===== src/rtl/reg2tl_master.sv =====
// Register-bus slave to TileLink-UL master bridge: one single-beat Get/Put in flight,
// one-cycle response pulse carrying read data / error, optional D-channel timeout.
package tl_pkg;
  typedef logic [7:0] source_t;

  localparam logic [2:0] PUT_FULL_DATA    = 3'd0;
  localparam logic [2:0] PUT_PARTIAL_DATA = 3'd1;
  localparam logic [2:0] GET              = 3'd4;
  localparam logic [2:0] ACCESS_ACK       = 3'd0;
  localparam logic [2:0] ACCESS_ACK_DATA  = 3'd1;

  typedef struct packed {
    logic [2:0]  opcode;
    logic [2:0]  param;
    logic [2:0]  size;
    source_t     source;
    logic [63:0] address;
    logic [7:0]  mask;
    logic [63:0] data;
    logic        corrupt;
  } A_chan_bits_t;

  typedef struct packed {
    logic [2:0]  opcode;
    logic [1:0]  param;
    logic [2:0]  size;
    source_t     source;
    logic [7:0]  sink;
    logic        denied;
    logic [63:0] data;
    logic        corrupt;
  } D_chan_bits_t;
endpackage

module reg2tl_master #(
  parameter int unsigned     ADDR_WIDTH     = 64,
  parameter int unsigned     DATA_WIDTH     = 64,
  parameter tl_pkg::source_t SOURCE_ID      = '0,
  parameter int unsigned     TIMEOUT_CYCLES = 1024
) (
  input  logic                      clk_i,
  input  logic                      rst_i,
  input  logic                      req_i,
  output logic                      gnt_o,
  input  logic                      we_i,
  input  logic [ADDR_WIDTH-1:0]     addr_i,
  input  logic [DATA_WIDTH/8-1:0]   be_i,
  input  logic [DATA_WIDTH-1:0]     wdata_i,
  output logic                      rvalid_o,
  output logic [DATA_WIDTH-1:0]     rdata_o,
  output logic                      err_o,
  output logic                      TL_A_valid_o,
  input  logic                      TL_A_ready_i,
  output tl_pkg::A_chan_bits_t      TL_A_bits_o,
  input  logic                      TL_D_valid_i,
  output logic                      TL_D_ready_o,
  input  tl_pkg::D_chan_bits_t      TL_D_bits_i
);

  typedef enum logic [1:0] {IDLE, A_SEND, D_WAIT, RESP} state_e;

  state_e                  state_q, state_d;
  logic                    late_q;
  logic [31:0]             timer_q;
  logic                    we_q;
  logic [ADDR_WIDTH-1:0]   addr_q;
  logic [DATA_WIDTH/8-1:0] be_q;
  logic [DATA_WIDTH-1:0]   wdata_q;
  logic [DATA_WIDTH-1:0]   rdata_q;
  logic                    err_q;

  logic d_match;
  logic timeout_hit;
  logic rsp_err;
  logic unused_d_bits;

  assign d_match = TL_D_valid_i && (TL_D_bits_i.source == SOURCE_ID);

  // Fires in the D_WAIT cycle where the timer would step onto TIMEOUT_CYCLES-1.
  assign timeout_hit = (TIMEOUT_CYCLES != 0) &&
                       ((timer_q + 32'd1) >= (TIMEOUT_CYCLES - 32'd1));

  assign rsp_err = TL_D_bits_i.denied | TL_D_bits_i.corrupt |
                   (we_q ? (TL_D_bits_i.opcode != tl_pkg::ACCESS_ACK)
                         : (TL_D_bits_i.opcode != tl_pkg::ACCESS_ACK_DATA));

  assign unused_d_bits = ^{TL_D_bits_i.param, TL_D_bits_i.size, TL_D_bits_i.sink};

  assign rdata_o = rdata_q;
  assign err_o   = err_q;

  always_comb begin
    state_d      = state_q;
    gnt_o        = 1'b0;
    TL_A_valid_o = 1'b0;
    TL_D_ready_o = 1'b0;
    rvalid_o     = 1'b0;
    case (state_q)
      IDLE: begin
        gnt_o        = req_i & ~late_q & ~rst_i;
        TL_D_ready_o = late_q;
        if (gnt_o) state_d = A_SEND;
      end
      A_SEND: begin
        TL_A_valid_o = 1'b1;
        if (TL_A_ready_i) state_d = D_WAIT;
      end
      D_WAIT: begin
        TL_D_ready_o = 1'b1;
        if (d_match || timeout_hit) state_d = RESP;
      end
      RESP: begin
        rvalid_o = 1'b1;
        state_d  = IDLE;
      end
      default: state_d = IDLE;
    endcase
  end

  always_comb begin
    TL_A_bits_o = '0;
    if (state_q == A_SEND) begin
      if (!we_q)          TL_A_bits_o.opcode = tl_pkg::GET;
      else if (be_q == '1) TL_A_bits_o.opcode = tl_pkg::PUT_FULL_DATA;
      else                TL_A_bits_o.opcode = tl_pkg::PUT_PARTIAL_DATA;
      TL_A_bits_o.size    = 3'd3;
      TL_A_bits_o.source  = SOURCE_ID;
      TL_A_bits_o.address = 64'(addr_q);
      TL_A_bits_o.mask    = 8'(be_q);
      TL_A_bits_o.data    = we_q ? 64'(wdata_q) : '0;
    end
  end

  always_ff @(posedge clk_i or posedge rst_i) begin
    if (rst_i) begin
      state_q <= IDLE;
      late_q  <= 1'b0;
      timer_q <= '0;
      we_q    <= 1'b0;
      addr_q  <= '0;
      be_q    <= '0;
      wdata_q <= '0;
      rdata_q <= '0;
      err_q   <= 1'b0;
    end else begin
      state_q <= state_d;
      if (gnt_o) begin
        we_q    <= we_i;
        addr_q  <= addr_i;
        be_q    <= be_i;
        wdata_q <= wdata_i;
      end
      if (state_q == A_SEND && TL_A_ready_i) timer_q <= '0;
      // A matching beat wins over a timeout landing in the same cycle.
      if (state_q == D_WAIT) begin
        if (d_match) begin
          rdata_q <= we_q ? '0 : DATA_WIDTH'(TL_D_bits_i.data);
          err_q   <= rsp_err;
        end else if (timeout_hit) begin
          rdata_q <= '0;
          err_q   <= 1'b1;
          late_q  <= 1'b1;
        end else begin
          timer_q <= timer_q + 32'd1;
        end
      end
      if (state_q == IDLE && late_q && d_match) late_q <= 1'b0;
    end
  end

endmodule


===== config.mk =====
export PLATFORM = asap7
export DESIGN_NAME = reg2tl_master
export DESIGN_NICKNAME = d
export VERILOG_FILES = /design/src/rtl/reg2tl_master.sv
export SDC_FILE = /design/constraint.sdc
export NUM_CORES = 1
export LEC_CHECK = 0
export ABC_AREA = 0
export BUFFER_PORTS_ARGS = -buffer_cell BUFx2_ASAP7_75t_R
export CORE_MARGIN = 1.5
export CORE_UTILIZATION = 40
export CORNER = TC
export CTS_CLUSTER_DIAMETER = 15
export DETAILED_ROUTE_END_ITERATION = 10
export HOLD_SLACK_MARGIN = 2.0
export PLACE_DENSITY = 0.72
export SYNTH_ARGS = -nofsm -noshare
export SYNTH_HDL_FRONTEND = slang
export SYNTH_SLANG_ARGS = --single-unit

===== constraint.sdc =====
# times in ps, capacitances in fF
create_clock -name clk_i -period 2020 [get_ports clk_i]
set_input_delay 303 -clock clk_i [delete_from_list [all_inputs] [get_ports clk_i]]
set_output_delay 303 -clock clk_i [all_outputs]
set_load 1 [all_outputs]

==> results_dict.tcl, run 1 <==
set metrics [dict create \
    grt_pass1_wl_um 6430 \
    wl_m4_um 520 \
    io_pins 455 \
    cts_max_level 1 \
    ys_dominant_reg_cell "DFFASRHQNx1" \
    dr_total_vias 12200 \
    clkPwrFrac_pct 20.7 \
    grt_start_max_net_pins 166 \
    power.total_uw 522 \
    power_density_nw_per_um2 2440 \
    root_buffer "BUFx4" \
    drive_gt1_share_pct 42.0 \
    postCtsHoldBufs 0 \
    maxSlewHeadroom_pct 4.61 \
    dp_slack_ps 1236 \
    worst_slew_pin_slew_ps 305 \
    cts_buffers 28 \
    netlist_area_um2 166 \
    async_reset_ff_share_pct 100 \
    p_sw_uw 179 \
    gp_congestion 0.565 \
    design_area_um2 214 \
    switching_share_pct 34.4 \
    globalRouteTotalUtil_pct 8.98 \
    first_global_vias 11300 \
    clk_latency_ps 102 \
    final_util_pct 51.9 \
    hpwl_um 3130 \
    intPower_uw 342 \
    postSynthAreaPerCell_um2 0.157 \
    dp.cells 1809 \
    drt-m2-wl_um 1450 \
    clockBufferDepth 3 \
    ir_drop_uv 969 \
    fin_hold_ws_ps 58.4 \
    wl_per_cell_um 2.27 \
    remaining_drc_errors 0 \
    synth_top_area_cell "DFFASRHQNx1" \
    ys_ff_latch 237 \
    antenna_cells 0 \
    core_area_um2 412 \
    ff2ff_setup_slack_ps 1362 \
    drtAntennaViolNets 0 \
    fmax_mhz 1230 \
    wl_m3_um 1810 \
    worstHoldPathType "reg2reg" \
    worst-setup-path-type "reg2out" \
    setup_tns_ps 0 \
    critPathArrivalTime_ps 513 \
    die_area_um2 546 \
    drt_iter0_markers 311 \
    synth.most_common_cell "DFFASRHQNx1" \
    fin_crit_ps 816 \
    io_buffers 427 \
    fp.dieH_um 23.4 \
    grt_overflow_total 0 \
    viasPerCell 6.57 \
    cts.clk_slew.worst_paths_ps 16 \
    cap_violations 0 \
    rsz0062_at_grt "no" \
    synth_top_area_share_pct 54.1 \
    final_nets 1922 \
    p_seq_share_pct 40.8 \
    finalCritPeriodShare_pct 40.4 \
    drtPass1Iterations 4 \
    cp-start-kind "register" \
    worstSetupEndpointType "output port" \
    cellLeakagePower_nw 154 \
    placedInstanceArea_um2 207 \
    fp.dieW_um 23.4 \
    postCtsSetupRepairBufs 0 \
    fin_worst_skew_ps 8.99 \
    slew_viol_final 0 \
    yosysSeqAreaShare_pct 54.1 \
    yosys-top-cells-count "DFFASRHQNx1, NOR2x1, OA21x2" \
    finalSetupViolCount 0 \
    path_max_fanout 53 \
    row_count 75 \
    final_cell_count_no_fill 1853 \
    start_util_pct 40.3 \
    synth_warnings 1 \
    p_comb_share_pct 38.5 \
    routed_wl_um 4210 \
    fin_ws_ps 1204 \
    syn_to_final_growth_pct 28.7 \
    ys_types 31 \
    cts_resized 0 \
    critical_path_required_ps 1717 \
    synth_area_leaders "DFFASRHQNx1, OA21x2, NOR2x1" \
    clock-sinks 237 \
    synth_cells 1061 \
    hold_viol_final 0 \
    cts_tree "built" \
    status "finished clean" \
]
## state kept, by name (all words and copies together), names as in the netlist
name     count
addr_q      64
rdata_o     64
wdata_q     64
timer_q     32
be_q         8
state_q      2
err_o        1
late_q       1
we_q         1
## worst paths after layout
kind,end,cells past startpoint,startpoint
max in group asynchronous,addr_q[1],4,rst_i
worst min-delay path,err_o,1,err_o
min in group asynchronous,rdata_o[5],2,rst_i
worst min register to register,err_o,1,err_o
worst max register to register,rdata_o[10],9,timer_q[0]
worst max-delay path,TL_A_bits_o[61],5,state_q[1]
## cell type report
cell class              instances  area [µm²]
tie cells                     251        11.0
flip-flops and latches        237        89.8
repair buffers                437        32.6
multi-input cells             649        65.6
inverters                      86        3.81
fillers                      2138         198
clock inverters                 1      0.0729
well taps                     150        4.37
clock buffers                  42        6.55
## power by group through the flow
stage | clock, mW | combinational, mW | sequential (mW)
after floorplan | 0 | 0.147 | 0.211
after global placement | 0 | 0.198 | 0.215
after detailed placement | 0 | 0.200 | 0.215
after CTS | 0.110 | 0.201 | 0.213
after global routing | 0.115 | 0.212 | 0.215
final | 0.108 | 0.201 | 0.213
## worst max-delay path, stage by stage (launching register included)
cell and delay, ps:
DFFASRHQNx1 90, INVx1 36, OR3x1 85, BUFx3 104, NOR2x1 30, BUFx2 29
## layer usage
metal	GRT usage [%]	vias to the layer above	share of wire, %
M7	0	-	0
M6	0	0	0
M5	5.50	0	10
M4	4.35	311	12
M3	16.0	886	43
M2	19.0	6513	34
M1	-	4461	-
## cells in the final DEF (no fill, tap or decap), types with 9 or more instances in the layout
cell / count
AND2x2: 11
AO21x1: 9
AO22x1: 17
AO22x2: 50
BUFx2: 433
BUFx8: 32
DFFASRHQNx1: 237
INVx1: 85
NAND2x1: 144
NOR2x1: 164
OA21x2: 146
OR3x1: 22
OR4x1: 25
TIEHIx1: 237
TIELOx1: 14
## cells by family after synthesis
kind of cell | synth area share [%]
other cells | 0.0527
flops | 54.1
simple gates | 21.3
xor+xnor | 0.869
compound gates | 17.4
buf+inv | 6.37
No activity file was read; power rests on OpenSTA's default activity.
==> run 2: changes to the inputs <==
ABC_AREA = 1   (was 0)
PLACE_DENSITY = 0.73   (was 0.72)
clock period = 740 ps   (was 2020 ps; I/O delays follow)
==> run 2 against run 1 <==
Net effect: power grew to 2.8 times the previous value; via count is 20% higher; worst hold slack worse by 23 ps; largest power group unchanged; sequential power grew to 2.9 times the previous value; synthesized area is 17% higher; critical endpoint is now TL_A_bits_o[7]; clock skew is 0.49 ps lower; core utilization is 2.1 points lower; largest cell class unchanged; critical path type unchanged.
==> results_dict.tcl, run 2 <==
set metrics [dict create \
    fin_crit_ps 595 \
    path_max_fanout 65 \
    slew_viol_final 0 \
    ff2ff_setup_slack_ps 222 \
    worstReg2RegEnd "rdata_o[44]" \
    clock-sinks 237 \
    cap_violations 0 \
    hold_viol_final 0 \
    remaining_drc_errors 0 \
    finalSetupViolCount 0 \
    drtPass1Iterations 4 \
    finalCritPeriodShare_pct 80.3 \
    cts_buffers 15 \
    grt_pass1_wl_um 7460 \
    ys_ff_latch 237 \
    start_util_pct 40.4 \
    cts_resized 0 \
    ff2ff_path_depth 14 \
    clk_latency_ps 86 \
    async_reset_ff_share_pct 100 \
    io_pins 455 \
    netlist_area_um2 194 \
    grt_start_max_net_pins 146 \
    fp.dieH_um 25.0 \
    setup_tns_ps 0 \
    intPower_uw 918 \
    status "finished clean" \
    switching_share_pct 36.8 \
    dp.cells 2196 \
    final_cell_count_no_fill 2222 \
    worst_slew_pin_slew_ps 303 \
    worstHoldPathType "in2async" \
    p_comb_share_pct 38.9 \
    fin_worst_skew_ps 8.50 \
    r2r-start "timer_q[0]" \
    wl_m4_um 723 \
    path_depth 6 \
    synth_area_leaders "DFFASRHQNx1, NOR2x1, AO21x1" \
    drt-m2-wl_um 1640 \
    yosys-top-cells-count "NOR2x1, INVx1, DFFASRHQNx1" \
    syn_to_final_growth_pct 23.3 \
    setup.worst_path.start "state_q[1]" \
    antenna_cells 0 \
    wl_m3_um 2170 \
    viasPerCell 6.56 \
    hpwl_um 3670 \
    critical_path_required_ps 629 \
    fmax_mhz 1680 \
    dr_total_vias 14600 \
    cp-start-kind "register" \
    synth.most_common_cell "NOR2x1" \
    gp_congestion 0.585 \
    crit_path_top_delay_cell "DFFASRHQNx1" \
    maxSlewHeadroom_pct 5.44 \
    drive_gt1_share_pct 25.0 \
    die_area_um2 627 \
    core_area_um2 482 \
    cts_tree "built" \
    synth_cells 1454 \
    worst-setup-path-type "reg2out" \
    drt_iter0_markers 317 \
    final_cell_mix "BUFx2, NOR2x1, INVx1, DFFASRHQNx1, TIEHIx1" \
    fp.dieW_um 25.0 \
    yosysSeqAreaShare_pct 46.2 \
    critPathArrivalTime_ps 484 \
    rsz0062_at_grt "no" \
    max_stage_delay_ps 104 \
    postSynthAreaPerCell_um2 0.134 \
    ys_dominant_reg_cell "DFFASRHQNx1" \
    clkPwrFrac_pct 19.1 \
    clockBufferDepth 3 \
    worstSetupEndpointType "output port" \
    cts_max_level 1 \
    p_seq_share_pct 42.0 \
    synth_top_area_cell "DFFASRHQNx1" \
    ys_types 32 \
    path_buf_inv 3 \
    globalRouteTotalUtil_pct 9.12 \
    design_area_um2 240 \
    power.total_mw 1.45 \
    row_count 81 \
    postCtsHoldBufs 0 \
    grt_overflow_total 0 \
    final_util_pct 49.7 \
    worstPathCellList "INVx1 > NOR2x1 > NAND2x1 > BUFx6f > NOR2x1 > BUFx2" \
    placedInstanceArea_um2 234 \
    cp_top_family "flip-flops" \
    final_nets 2284 \
    cellLeakagePower_nw 172 \
    postCtsSetupRepairBufs 0 \
    routed_wl_um 4840 \
    path_common_cell "NOR2x1" \
    power_density_nw_per_um2 6060 \
    cts.clk_slew.worst_paths_ps 16 \
    synth_top_area_share_pct 46.2 \
    root_buffer "BUFx8" \
    p_sw_uw 534 \
    layout_commonest_cell "BUFx2" \
    first_global_vias 13800 \
    synth_warnings 1 \
    io_buffers 427 \
    drtAntennaViolNets 0 \
    wl_per_cell_um 2.18 \
    ir_drop_uv 2500 \
]
[run 2: cell types whose count changed in the layout (fill, tap and decap cells not counted), moves of 75 or more]
cell | before | now
INVx1 | 85 | 252
OA21x2 | 146 | 2
AO21x1 | 9 | 141
NOR2x1 | 164 | 286
OAI21x1 | 7 | 90
NAND2x1 | 144 | 63
AND3x1 | 6 | 81
[run 2: layout make-up]
type | instances | area, µm²
timing repair buffer | 446 | 33.6
sequential | 237 | 89.8
tie | 251 | 11.0
tap | 162 | 4.72
inverter | 258 | 11.4
fill | 2417 | 242
clock buffer | 21 | 5.04
clock inverter | 4 | 0.379
multi-input combinational | 843 | 83.7
[run 2: logic make-up (layout without fill, tap and decap cells)]
logic type | Yosys count | count (layout) | share of synthesized area [%]
XOR/XNOR | 11 | 11 | 0.907
buffers and inverters | 372 | 729 | 10.7
AO/OA/AOI/OAI | 282 | 282 | 15.6
flip-flops | 237 | 237 | 46.2
other | 2 | 251 | 0.0450
AND/OR/NAND/NOR | 550 | 550 | 26.6
[run 2: worst max path at each step]
stage	end	slack (ps)
2_1_floorplan	gnt_o	100
3_3_place_gp	rdata_o[27]	254
3_5_place_dp	rdata_o[30]	248
4_1_cts	TL_A_bits_o[46]	181
5_1_grt	TL_A_bits_o[7]	130
6_report	TL_A_bits_o[7]	145
[run 2: worst reg2reg max path: stages, from the launching register on]
cell and delay [ps]:
DFFASRHQNx1 84, NOR2x2 31, NAND2x2 43, NOR2x2 37, NAND2x2 33, INVx2 16
NOR2x1 16, NOR2x1 16, NAND2x1 18, NOR3x1 22, NAND2x2 20, NOR2x2 13
AOI21x1 57, BUFx10 53, OAI21x1 49
[run 2: metrics by stage]
stage | setup WS, ps | hold WS, ps
detailed placement | 248 | 56.4
global route | 130 | 31.0
floorplan | 99.9 | 54.8
finish | 145 | 35.7
CTS | 181 | 31.6
global placement | 254 | 56.1
[run 2: power by group through the flow]
stage                     clock network, mW  registers [mW]  logic (mW)
after floorplan                           0           0.600       0.440
after global placement                    0           0.613       0.556
after detailed placement                  0           0.616       0.562
after CTS                             0.283           0.610       0.564
after global routing                  0.294           0.618       0.597
final                                 0.278           0.610       0.564
[run 2: layer usage]
metal	vias up	GRT usage (%)	part of all wire [%]
M7	-	0	0
M6	0	0	0
M5	2	3.13	6.3
M4	270	5.30	15
M3	1042	17.3	45
M2	7763	19.4	34
M1	5501	-	-
==> run 3: changes to the inputs <==
ABC_AREA = 0   (was 1)
PLACE_DENSITY = 0.72   (was 0.73)
clock period = 620 ps   (was 740 ps; I/O delays follow)
==> run 3 against run 2 <==
Net effect: register-to-register slack worse by 120 ps; die area down 13%; design area down 9.6%; critical path depth down 1; clock skew about the same; combinational power up 18%; core utilization up 2.8 points; global-route usage about the same; power up 17%; via count down 14%; sequential power up 14%.
==> results_dict.tcl, run 3 (synthesized netlist as in run 1, its figures left out) <==
set metrics [dict create \
    grt_start_max_net_pins 143 \
    io_pins 455 \
    layout_commonest_cell "BUFx2" \
    row_count 75 \
    path_buf_inv 3 \
    dp.cells 1815 \
    fill_cells 2113 \
    wl_per_cell_um 2.30 \
    final_cell_count_no_fill 1892 \
    io_buffers 427 \
    worstSetupEndpointType "output port" \
    top_usage_layer "M2" \
    root_buffer "BUFx4" \
    slew_viol_final 0 \
    status "finished clean" \
    drtAntennaViolNets 0 \
    dr_total_vias 12500 \
    crit_path_top_delay_cell "DFFASRHQNx1" \
    worstHoldPathType "in2reg" \
    path_max_fanout 73 \
    grt_use_m2_pct 20.5 \
    hold_viol_final 0 \
    postCtsHoldBufs 0 \
    postCtsSetupRepairBufs 0 \
    power.total_mw 1.70 \
    worst_slew_pin_slew_ps 303 \
    cts.clk_slew.worst_paths_ps 15 \
    finalSetupViolCount 0 \
    clock-sinks 237 \
    grt_util_m3_pct 16.2 \
    die_area_um2 546 \
    final_nets 1959 \
    finalCritPeriodShare_pct 90.4 \
    grt_pass1_wl_um 6530 \
    first_global_vias 11100 \
    cp_top_family "buffers and inverters" \
    rsz0062_at_grt "no" \
    cap_violations 0 \
    clockBufferDepth 3 \
    fp.dieH_um 23.4 \
    globalRouteTotalUtil_pct 9.14 \
    max_stage_delay_ps 87 \
    start_util_pct 40.3 \
    viasPerCell 6.61 \
    gp_congestion 0.564 \
    fin_crit_ps 560 \
    routed_wl_um 4350 \
    fp.dieW_um 23.4 \
    fin_worst_skew_ps 8.46 \
    drt_iter0_markers 298 \
    critical_path_required_ps 527 \
    cts_tree "built" \
    hpwl_um 3230 \
    drtPass1Iterations 4 \
    remaining_drc_errors 0 \
    wl_m3_um 1890 \
    drt-m2-wl_um 1540 \
    cp-start-kind "register" \
    clk_latency_ps 100 \
    worstPathCellList "INVx1 > NAND2x1 > BUFx6f > NOR2x1 > BUFx2" \
    cellLeakagePower_nw 158 \
    fmax_mhz 1780 \
    maxSlewHeadroom_pct 5.40 \
    ir_drop_uv 2810 \
    cts_max_level 1 \
    grt_overflow_total 0 \
    setup_tns_ps 0 \
    cts_buffers 29 \
    power_density_nw_per_um2 7860 \
    antenna_cells 0 \
    syn_to_final_growth_pct 30.5 \
    use_m4_pct 4.37 \
    worst-setup-path-type "reg2out" \
    core_area_um2 412 \
    drive_gt1_share_pct 43.3 \
    wl_m4_um 564 \
    critPathArrivalTime_ps 467 \
    cts_resized 0 \
    final_cell_mix "BUFx2, DFFASRHQNx1, TIEHIx1, NOR2x1, OA21x2" \
]
-- run 3: changes by cell type in the layout (fill, tap and decap cells not counted), sizes merged, moves of 52 or more --
cell   change
NOR2     -129
INV      -176
AND3      -75
OAI21     -83
AO22      +67
OA21     +144
AO21     -131
NAND2     +74
BUF       +52
-- run 3: worst register-to-register path: stages (launching register included) --
cell         delay [ps]
DFFASRHQNx1          84
OR5x1                56
OR4x1                78
OR3x1                51
AO22x1               29
OR5x1                55
NOR3x1               21
AO21x2               26
BUFx10               29
AO22x2               72
-- run 3: cell type report --
class | count | area, µm² | area share [%]
flip-flops and latches | 237 | 89.8 | 41.5
multi-input cells | 649 | 65.6 | 30.3
repair buffers | 473 | 35.5 | 16.4
well taps | 150 | 4.37 | 2.02
tie cells | 251 | 11.0 | 5.07
clock buffers | 46 | 6.56 | 3.03
inverters | 86 | 3.83 | 1.77
-- run 3: final timing paths --
kind                            startpoint          endpoint  slack (ps)  depth (start not counted)
max                             state_q[0]  TL_A_bits_o[124]          60                          5
min                        TL_D_bits_i[33]       rdata_o[32]          11                          2
max reg2reg                     timer_q[0]       rdata_o[10]         102                          9
min reg2reg                          err_o             err_o          60                          1
max in group asynchronous            rst_i       wdata_q[42]         444                          3
min in group asynchronous            rst_i       wdata_q[46]          15                          2
-- run 3: power breakdown --
| group | internal, mW | leakage, nW | switching (mW) |
|---|---|---|---|
| Sequential | 0.571 | 40.3 | 0.122 |
| Combinational | 0.349 | 109 | 0.315 |
| Clock | 0.194 | 8.54 | 0.153 |
| Total | 1.11 | 158 | 0.589 |
-- run 3: per-layer routing --
metal / vias to the layer above / share of wire, %
M5: 0 / 8.1
M4: 308 / 13
M6: 0 / 0
M1: 4537 / -
M7: - / 0
M3: 954 / 43
M2: 6706 / 35
-- run 3: through the flow --
| step | cell area [µm²] | hold slack (ps) | utilization, % | setup slack (ps) |
|---|---|---|---|---|
| floorplan | 177 | 56.0 | - | 23.8 |
| global placement | 208 | 58.1 | 50.3 | 128 |
| detailed placement | 208 | 60.6 | 50.3 | 125 |
| CTS | 214 | 6.03 | 51.9 | 87.0 |
| global route | 217 | 2.01 | 52.6 | 32.8 |
| finish | 217 | 11.3 | 52.6 | 59.7 |
